==> src/rtl/alu_unit_pkg.sv <==
// Shared ALU constants: default datapath width and operation encodings.
package alu_unit_pkg;

  localparam int unsigned AluWidth = 32;
  localparam int unsigned ShamtW   = 5;

  typedef enum logic [2:0] {
    ALU_AND = 3'd0,
    ALU_ADD = 3'd1,
    ALU_SUB = 3'd2,
    ALU_OR  = 3'd3,
    ALU_XOR = 3'd4,
    ALU_SLL = 3'd5,
    ALU_SRL = 3'd6,
    ALU_SRA = 3'd7
  } alu_op_e;

endpackage

==> src/rtl/alu_comb.sv <==
// Purely combinational ALU datapath: A, B, op -> result.
module alu_comb
  import alu_unit_pkg::*;
#(
  parameter int unsigned WIDTH = AluWidth
) (
  input  logic [WIDTH-1:0] a_i,
  input  logic [WIDTH-1:0] b_i,
  input  logic [2:0]       op_i,
  output logic [WIDTH-1:0] result_o
);

  logic [ShamtW-1:0] shamt;

  // Only the low bits of B select the shift amount; upper bits are ignored.
  assign shamt = b_i[ShamtW-1:0];

  // Result select; every encoding is covered so no latch or X can appear.
  always_comb begin
    result_o = '0;
    unique case (alu_op_e'(op_i))
      ALU_AND: result_o = a_i & b_i;
      ALU_ADD: result_o = a_i + b_i;
      ALU_SUB: result_o = a_i + ~b_i + WIDTH'(1);
      ALU_OR:  result_o = a_i | b_i;
      ALU_XOR: result_o = a_i ^ b_i;
      ALU_SLL: result_o = a_i << shamt;
      ALU_SRL: result_o = a_i >> shamt;
      ALU_SRA: result_o = WIDTH'($signed(a_i) >>> shamt);
      default: result_o = '0;
    endcase
  end

endmodule

==> src/rtl/alu_unit.sv <==
// Registered ALU: one-cycle latency result plus zero and sign flags.
module alu_unit
  import alu_unit_pkg::*;
#(
  parameter int unsigned WIDTH = AluWidth
) (
  input  logic             clk,
  input  logic             reset,
  input  logic [WIDTH-1:0] A,
  input  logic [WIDTH-1:0] B,
  input  logic [2:0]       ALUop,
  output logic [WIDTH-1:0] Output,
  output logic             zeroFlag,
  output logic             nFlag
);

  logic [WIDTH-1:0] result;
  logic [WIDTH-1:0] output_d, output_q;
  logic             zero_d, zero_q;
  logic             n_d, n_q;

  alu_comb #(
    .WIDTH (WIDTH)
  ) u_alu_comb (
    .a_i      (A),
    .b_i      (B),
    .op_i     (ALUop),
    .result_o (result)
  );

  // Flags come from the same result that is registered, so they never lag Output.
  always_comb begin
    output_d = result;
    zero_d   = (result == '0);
    n_d      = result[WIDTH-1];
  end

  // Output register stage; synchronous reset gives the all-zero result and its flags.
  always_ff @(posedge clk) begin
    if (reset) begin
      output_q <= '0;
      zero_q   <= 1'b1;
      n_q      <= 1'b0;
    end else begin
      output_q <= output_d;
      zero_q   <= zero_d;
      n_q      <= n_d;
    end
  end

  assign Output   = output_q;
  assign zeroFlag = zero_q;
  assign nFlag    = n_q;

endmodule

==> config.mk <==
export PLATFORM = ihp-sg13g2
export DESIGN_NAME = alu_unit
export DESIGN_NICKNAME = d
export VERILOG_FILES = /design/src/rtl/alu_unit_pkg.sv /design/src/rtl/alu_comb.sv /design/src/rtl/alu_unit.sv
export SDC_FILE = /design/constraint.sdc
export NUM_CORES = 1
export LEC_CHECK = 0
export BUFFER_PORTS_ARGS = -buffer_cell sg13g2_buf_2
export CAP_MARGIN = 10
export CORE_MARGIN = 20
export CORE_UTILIZATION = 46
export DETAILED_ROUTE_END_ITERATION = 10
export PLACE_DENSITY = 0.65
export SETUP_SLACK_MARGIN = 0.05
export SYNTH_ARGS = -nofsm -noshare
export SYNTH_HDL_FRONTEND = slang
export SYNTH_SLANG_ARGS = --single-unit
==> constraint.sdc <==
create_clock -name clk -period 2.4 [get_ports clk]
set_input_delay 0 -clock clk [delete_from_list [all_inputs] [get_ports clk]]
set_output_delay 0 -clock clk [all_outputs]
set_load 0.005 [all_outputs]
==> flow_summary.ini, run 1 <==
[sta]
period_share = 1.067
min_period_ns = 2.562
final-hold-violation-count = 0
slew_viol_final = 0
fin_ws_ns = -0.1618
rsz0062_at_grt = yes
worst_slew_pin_slew_ns = 0.4343
fmax_mhz = 390.4
fin_tns_setup_ns = -0.1618
fin_hold_ws_ns = 0.007615
relSlewSlack = 0.8268
drv_fanout = 0
setup_viol = 1

[cts]
path_clk_slew_ns = 0.02
h-tree-depth = 3
cts_hold_buffers = 0
numCtsBuffers = 9
cts_tree = built
cts_buffer_depth = 2
clock-sinks = 33
cts_root_buf = buf_8

[setup_path]
end_kind = register
path_max_fanout = 7
start_kind = input port
worstPathRequired_ns = 2.45
cp.arrival_ns = 2.61
worstSetupPathType = input port to register

[power]
ir_drop_uv = 6064
power_density_nw_per_um2 = 136.8
p_total_w = 0.003110
p_leak_nw = 1128

[final_layout]
fin_nets = 2151
area_growth_pct = 23.22
diodes = 0
layout_commonest_cell = buf_1
mostFrequentLayoutCells = 481 x buf_1, 177 x buf_2, 150 x nor2_1, 131 x o21ai_1, 129 x nand2_1
drive_gt1_frac = 0.1188

[drt]
drt_iter0_markers = 1374
wire_per_inst_um = 28.86
drc = 0
drt-pass1-iter-count = 5
ant_nets = 0
vias = 13720
wl_um = 60240
vias_per_cell = 6.575

[floorplanning]
rows = 52
die_w_um = 240.2
ios = 103
core_um2 = 39250
die-area_um2 = 57720
taps = 0
dieHeight_um = 240.2
start_util = 0.4700

[yosys]
synthCells = 1573
ys_ff_latch = 33
synth_area_um2 = 18450
ys_warn_count = 1
syn_avg_cell_area_um2 = 11.73
seq_area_frac_synth = 0.08765
yosys.cell_types.count = 39

[grt]
antenna_found_initial = 0
grt_pass1_wl_um = 90370
grt_max_degree = 9
grt-ovfl-total = 0
grt_pass1_vias = 13130
track_usage = 0.1335

[job]
maxCapViolCount = 0

[placed_design]
place.gp.congestion = 0.6322
dp_hpwl_um = 51420
portBuffers = 102

[status]
violations = setup timing
status = finished with violations

[min_path]
hold_path.class = input port to register
sequential cells by signal, summed over array words and instances (netlist names):
signal	count
Output	32
zeroFlag	1
metal layers:
| layer | vias up | routed length [um] | global-route usage |
|---|---|---|---|
| Metal1 | 6602 | - | - |
| Metal2 | 6377 | 26500 | 0.3126 |
| Metal3 | 728 | 28120 | 0.2217 |
| Metal4 | 16 | 5456 | 0.009328 |
| Metal5 | - | 169 | 0.0007162 |
final cells by class:
class,instances,area [um^2]
Clock inverter,7,38.10
Clock buffer,9,212.3
Tie cell,33,239.5
Inverter,37,201.4
Timing Repair Buffer,695,5920
Multi-Input combinational cell,1273,14500
Fill cell,2421,16520
Sequential cell,33,1617
worst max-delay path, cell delays in order:
cell and delay (ns):
buf_16 0.05, buf_1 0.07, buf_1 0.17, buf_2 0.19, buf_1 0.22, mux4_1 0.29
mux2_1 0.14, mux4_1 0.19, and2_1 0.09, nor4_1 0.16, nand4_1 0.21, or4_1 0.27
nor4_2 0.16, nor2b_2 0.15, and4_1 0.15, a21o_1 0.10
stage by stage:
stage / setup WS [ns] / cells / area, um^2 / utilization
detailed placement: -0.4864 / 2031 / 21870 / 0.5572
global route: -0.2680 / 2087 / 22730 / 0.5791
floorplan: 0.1272 / 1605 / 18680 / -
global placement: -0.4715 / 2031 / 21870 / 0.5572
finish: -0.1618 / 2087 / 22730 / 0.5791
CTS: -0.03765 / 2066 / 22380 / 0.5702
power breakdown:
group / switching [W] / internal (W)
logic: 0.00101 / 0.000845
registers: 0.00000796 / 0.000814
clock network: 0.000151 / 0.000283
total: 0.00117 / 0.00194
synthesized netlist by cell type:
master | n | share of area
or3_1 | 7 | 0.0048
nand3_1 | 53 | 0.026
buf_16 | 1 | 0.0025
a221oi_1 | 63 | 0.050
nand3b_1 | 4 | 0.0028
nor2b_1 | 49 | 0.024
buf_1 | 131 | 0.052
nor2b_2 | 1 | 0.00069
nand2b_1 | 56 | 0.028
nand2b_2 | 1 | 0.00079
buf_4 | 22 | 0.017
nand4_1 | 31 | 0.018
o21ai_1 | 131 | 0.064
nor3_1 | 43 | 0.021
buf_2 | 61 | 0.030
nor4_1 | 13 | 0.0077
and3_2 | 1 | 0.00069
tiehi | 1 | 0.00039
a21oi_2 | 3 | 0.0024
dfrbpq_1 | 33 | 0.088
buf_8 | 14 | 0.018
nor3_2 | 1 | 0.00089
nand2_1 | 129 | 0.051
or4_1 | 7 | 0.0055
a22oi_1 | 45 | 0.026
a21o_1 | 55 | 0.038
nor2_1 | 154 | 0.061
mux2_1 | 123 | 0.12
or2_1 | 25 | 0.012
xor2_1 | 18 | 0.014
nor4_2 | 2 | 0.0024
inv_1 | 37 | 0.011
nor2_2 | 1 | 0.00059
and2_1 | 45 | 0.022
and3_1 | 15 | 0.010
and4_1 | 7 | 0.0055
a21oi_1 | 115 | 0.057
mux4_1 | 35 | 0.072
xnor2_1 | 40 | 0.031
cell families after synthesis:
kind of cell,after synthesis,share of synthesized area
and+or+nand+nor,645,0.3056
AOI/OAI and AO/OA,412,0.2373
buffers and inverters,266,0.1302
muxes,158,0.1933
xor gates and xnor gates,58,0.04565
DFF,33,0.08765
other,1,0.0003935
timing repair:
item | in CTS | in global routing
setup endpoints to repair | 3 | 5
pin swaps | 24 | 26
setup buffers | 19 | 24
gates resized for setup | 18 | 25
final timing paths:
check | start | end | cells after the start
min | reset | Output[1] | 2
max | B[0] | zeroFlag | 16
No activity file was read; power rests on OpenSTA's default activity.
==> run 2: changes to the inputs <==
--- a/config.mk
+++ b/config.mk
@@ -7,7 +7,7 @@
 export LEC_CHECK = 0
 export BUFFER_PORTS_ARGS = -buffer_cell sg13g2_buf_2
 export CAP_MARGIN = 10
-export CORE_MARGIN = 20
+export CORE_MARGIN = 22
 export CORE_UTILIZATION = 46
 export DETAILED_ROUTE_END_ITERATION = 10
 export PLACE_DENSITY = 0.65
==> constraint.sdc (replaced) <==
create_clock -name clk -period 2.3 [get_ports clk]
set_input_delay 0 -clock clk [delete_from_list [all_inputs] [get_ports clk]]
set_output_delay 0 -clock clk [all_outputs]
set_load 0.005 [all_outputs]
==> run 2 against run 1 <==
Effect of this change: the run still ends with setup timing unresolved; sequential power rose by 4.4%; utilization up 1.9 points; power increased by 6.3%; final cell count up 5.1%; sequential cell count did not move; setup slack got worse by 0.081 ns; highest routed layer unchanged.
==> flow_summary.ini, run 2 (synthesis results as in run 1) <==
[min_path]
hold_path.class = input port to register
hold_depth = 3
min_from = reset
hold_end = Output[9]

[drt]
vias = 14200
drt_iter0_markers = 1199
drt-pass1-iter-count = 5
wl_um = 61410
drc = 0
wire_per_inst_um = 27.99
ant_nets = 0
vias_per_cell = 6.470

[setup_path]
crit_top_cell = buf_1
worstPathRequired_ns = 2.35
crit_slowest_cell = a221oi_1
path_max_fanout = 8
end_kind = register
cp.arrival_ns = 2.59
worstSetupStartpoint = B[0]
critPathMaxStageDelay_ns = 0.19
worstSetupPathType = input port to register
start_kind = input port

[power]
power.switching_w = 0.001241
seq_power_share = 0.260
p_int_w = 0.002063
ir_drop_uv = 4971
pwr-share-comb = 0.602
p_leak_nw = 1090
swShare = 0.3755
power_density_nw_per_um2 = 140.5
clkPwrFrac = 0.138

[final_layout]
drive_gt1_frac = 0.1167
layoutNonFillerInstCount = 2194
fin_nets = 2258
area_growth_pct = 27.54
fillers = 2381
layout_commonest_cell = buf_1
multi_input_area_um2 = 14510
final-seq-area_um2 = 1617
mostFrequentLayoutCells = 580 x buf_1, 179 x buf_2, 151 x nor2_1, 131 x o21ai_1, 129 x nand2_1
diodes = 0
largest_register_ff_count = 32

[placed_design]
dp_hpwl_um = 52540
portBuffers = 102
dp.cells = 2128
dpl_worst_slack_ns = -0.4261
place.gp.congestion = 0.6263

[cts]
numCtsBuffers = 9
path_clk_slew_ns = 0.03
cts_tree = built
h-tree-depth = 3
cts_root_buf = buf_8
cts_buffer_depth = 2
clock-sinks = 33

[sta]
rsz0062_at_grt = yes
period_share = 1.106
drv_fanout = 0
fmax_mhz = 393.3
relSlewSlack = 0.8157
worst_slew_pin_slew_ns = 0.4622
fin_ws_ns = -0.2427
slew_viol_final = 0
setup_viol = 4
min_period_ns = 2.543
final-hold-violation-count = 0

[grt]
grt_max_degree = 9
antenna_found_initial = 0
grt-ovfl-total = 0
track_usage = 0.1340
grt_pass1_wl_um = 92380
grt_pass1_vias = 13420

[floorplanning]
die-area_um2 = 59660
start_util = 0.4688
ios = 103
rows = 52
die_w_um = 244.2
taps = 0
dieHeight_um = 244.2
core_um2 = 39340

[status]
status = finished with violations
violations = setup timing

[job]
maxCapViolCount = 0
-- run 2: changes by cell type in the layout (fill, tap and decap cells not counted), moves of 2 or more --
cell / change
buf_1: +99
buf_16: -2
buf_2: +2
buf_4: +4
buf_8: +3
-- run 2: critical path, delay by kind of cell --
kind | cells | cell delay [ns]
buf+inv | 19 | 1.53
simple gates | 2 | 0.18
mux | 4 | 0.62
compound gates | 2 | 0.25
-- run 2: worst max-delay path by stage --
stage                      end  slack, ns  cells after the start
floorplan             zeroFlag       0.07                     15
global placement      zeroFlag      -0.36                     18
detailed placement    zeroFlag      -0.43                     18
CTS                   zeroFlag      -0.11                     17
global route        Output[15]      -0.34                     27
finish              Output[15]      -0.24                     27
-- run 2: layer usage --
layer,wire length (um),track usage,vias up
Metal1,-,-,6828
Metal2,27040,0.3156,6468
Metal4,5992,0.01302,48
Metal3,27910,0.2188,851
Metal5,464,0,-
-- run 2: through the flow --
stage                     utilization  power, W  TNS, ns  hold WS, ns  instance area, um^2
after floorplan                     -  0.002024        0       0.1551                18680
after global placement         0.5771  0.002696  -0.6304       0.1541                22700
after detailed placement       0.5771  0.002728  -0.9191       0.1564                22700
after CTS                      0.5959  0.003246  -0.2644       0.3489                23440
after global routing           0.5980  0.003496   -1.328       0.3656                23530
final                          0.5980  0.003306  -0.5215       0.3484                23530
-- run 2: final cells by class --
class	instances	area share
clock buffer	9	0.009024
clock inverter	7	0.001620
inverter	37	0.008561
multi-input combinational	1273	0.6166
sequential	33	0.06872
tie	33	0.01018
timing repair buffer	802	0.2853
-- run 2: power groups by stage --
stage                     sequential (W)  combinational [W]  clock (W)
final                           0.000858            0.00199   0.000457
after global routing            0.000861            0.00214   0.000495
after floorplan                 0.000866            0.00116          0
after detailed placement        0.000864            0.00186          0
after CTS                       0.000859            0.00192   0.000466
after global placement          0.000863            0.00183          0
-- run 2: what timing repair did --
item	in CTS	in global routing
hold buffers	1	0
endpoints found under the setup margin	3	9
setup buffers	50	10
endpoints found under the hold margin	3	0
pin swaps	30	14
resized for setup	14	12
==> run 3: changes to the inputs <==
--- a/config.mk
+++ b/config.mk
@@ -9,9 +9,10 @@
 export CAP_MARGIN = 10
 export CORE_MARGIN = 22
 export CORE_UTILIZATION = 46
+export CTS_BUF_LIST = sg13g2_buf_4
 export DETAILED_ROUTE_END_ITERATION = 10
 export PLACE_DENSITY = 0.65
-export SETUP_SLACK_MARGIN = 0.05
+export SETUP_SLACK_MARGIN = 0.3
 export SYNTH_ARGS = -nofsm -noshare
 export SYNTH_HDL_FRONTEND = slang
 export SYNTH_SLANG_ARGS = --single-unit
==> run 3 against run 2 <==
Effect of this change: the flow still finishes with violations (setup timing); die area stayed put; combinational power is 3% higher; final area is 0.40% higher; sequential power hardly changed; utilization is 0.24 points higher; critical path depth is 9 lower; fmax is 7.4% higher; largest power group unchanged.
==> flow_summary.ini, run 3 (synthesis results as in run 1) <==
[power]
seq_power_share = 0.269
p_leak_nw = 1095
p_total_w = 0.003182
pwr-share-comb = 0.641
power.switching_w = 0.001226
power_density_nw_per_um2 = 134.7
clkPwrFrac = 0.091
p_int_w = 0.001955
swShare = 0.3853
ir_drop_uv = 4505

[drt]
wire_per_inst_um = 28.10
ant_nets = 0
drt_iter0_markers = 1193
vias = 13970
wl_um = 60920
drt-pass1-iter-count = 5
vias_per_cell = 6.443
drc = 0

[cts]
cts_root_buf = buf_4
path_clk_slew_ns = 0.04
cts_buffer_depth = 2
h-tree-depth = 3
numCtsBuffers = 9
clock-sinks = 33
cts_tree = built

[sta]
relSlewSlack = 0.8352
setup_viol = 2
fin_tns_setup_ns = -0.07733
final-hold-violation-count = 0
min_period_ns = 2.368
slew_viol_final = 0
fmax_mhz = 422.3
drv_fanout = 0
period_share = 1.030
rsz0062_at_grt = yes
fin_hold_ws_ns = 0.2563
fin_ws_ns = -0.06820
worst_slew_pin_slew_ns = 0.4132

[placed_design]
place.gp.congestion = 0.6406
portBuffers = 102
dp_hpwl_um = 51770
placed_cell_area_um2 = 22320

[final_layout]
diodes = 0
final-seq-area_um2 = 1617
mostFrequentLayoutCells = 534 x buf_1, 192 x buf_2, 148 x nor2_1, 131 x o21ai_1, 128 x nand2_1
area_growth_pct = 28.05
fillers = 2356
fin_nets = 2232
final_core_util = 0.6004
largest_register_ff_count = 32
layout_commonest_cell = buf_1
final_area_um2 = 23620
multi_input_area_um2 = 14590
drive_gt1_frac = 0.1351

[floorplanning]
taps = 0
start_util = 0.4688
rows = 52
dieHeight_um = 244.2
die_w_um = 244.2
die-area_um2 = 59660
ios = 103
core_um2 = 39340

[setup_path]
path_max_fanout = 6
end_kind = register
worstPathRequired_ns = 2.41
start_kind = input port
cp.arrival_ns = 2.48
worstSetupPathType = input port to register

[status]
status = finished with violations
violations = setup timing

[grt]
antenna_found_initial = 0
track_usage = 0.1302
grt_pass1_wl_um = 90280
grt_max_degree = 9
grt_pass1_vias = 13350
grt-ovfl-total = 0

[min_path]
hold_end = Output[27]
min_from = B[26]
hold_depth = 5
hold_path.class = input port to register

[job]
maxCapViolCount = 0
[run 3: cell count changes in the layout (fill, tap and decap cells not counted), moves of 4 or more]
cell and change:
buf_4 +6, buf_16 +5, buf_8 -4, buf_2 +13, buf_1 -46
[run 3: how the worst max path moves through the flow]
stage / startpoint / end / slack, ns / cells past startpoint
2_1_floorplan: A[5] / zeroFlag / 0.22 / 18
3_3_place_gp: B[0] / zeroFlag / -0.38 / 17
3_5_place_dp: B[0] / zeroFlag / -0.41 / 17
4_1_cts: A[12] / zeroFlag / 0.008 / 20
5_1_grt: A[13] / zeroFlag / -0.24 / 21
6_report: B[0] / zeroFlag / -0.07 / 18
[run 3: power groups by stage]
stage               clock network (W)  logic (W)  registers, W
detailed placement                  0    0.00185      0.000864
floorplan                           0    0.00117      0.000866
finish                       0.000288    0.00204      0.000855
global route                 0.000315    0.00218      0.000858
CTS                          0.000296    0.00192      0.000856
global placement                    0    0.00182      0.000863
[run 3: final cells by class]
cell class / count / share of cell area
inverters: 37 / 0.008603
clock inverters: 7 / 0.001613
repair buffers: 776 / 0.2878
tie cells: 33 / 0.01014
clock buffers: 9 / 0.005531
flip-flops and latches: 33 / 0.06844
multi-input cells: 1273 / 0.6179
[run 3: per-stage QoR]
| step | setup slack [ns] | instances |
|---|---|---|
| 4_1_cts | 0.007798 | 2139 |
| 6_report | -0.06820 | 2168 |
| 3_5_place_dp | -0.4093 | 2089 |
| 3_3_place_gp | -0.3815 | 2089 |
| 5_1_grt | -0.2400 | 2168 |
| 2_1_floorplan | 0.2166 | 1605 |
[run 3: worst max-delay path: stages]
cell and delay, ns:
buf_8 0.06, buf_1 0.12, buf_2 0.14, buf_1 0.13
mux2_1 0.22, mux2_1 0.13, mux2_1 0.13, nor2_1 0.06
a21oi_1 0.06, a221oi_1 0.19, o21ai_1 0.09, a221oi_1 0.18
and4_1 0.24, nand4_1 0.15, nor4_2 0.19, nor2b_1 0.13
and4_1 0.14, a21o_1 0.10
[run 3: timing repair]
item | CTS | global route
resized for setup | 53 | 50
pin swaps | 38 | 41
setup buffers | 33 | 29
setup endpoints to repair | 7 | 13
hold buffers | 1 | 0
endpoints found under the hold margin | 6 | 0
[run 3: routing by layer]
metal   GRT usage  vias up  wire, um
Metal5          0        -       115
Metal1          -     6767         -
Metal4    0.01413       22      6192
Metal3     0.2143      783     28160
Metal2     0.3032     6396     26450
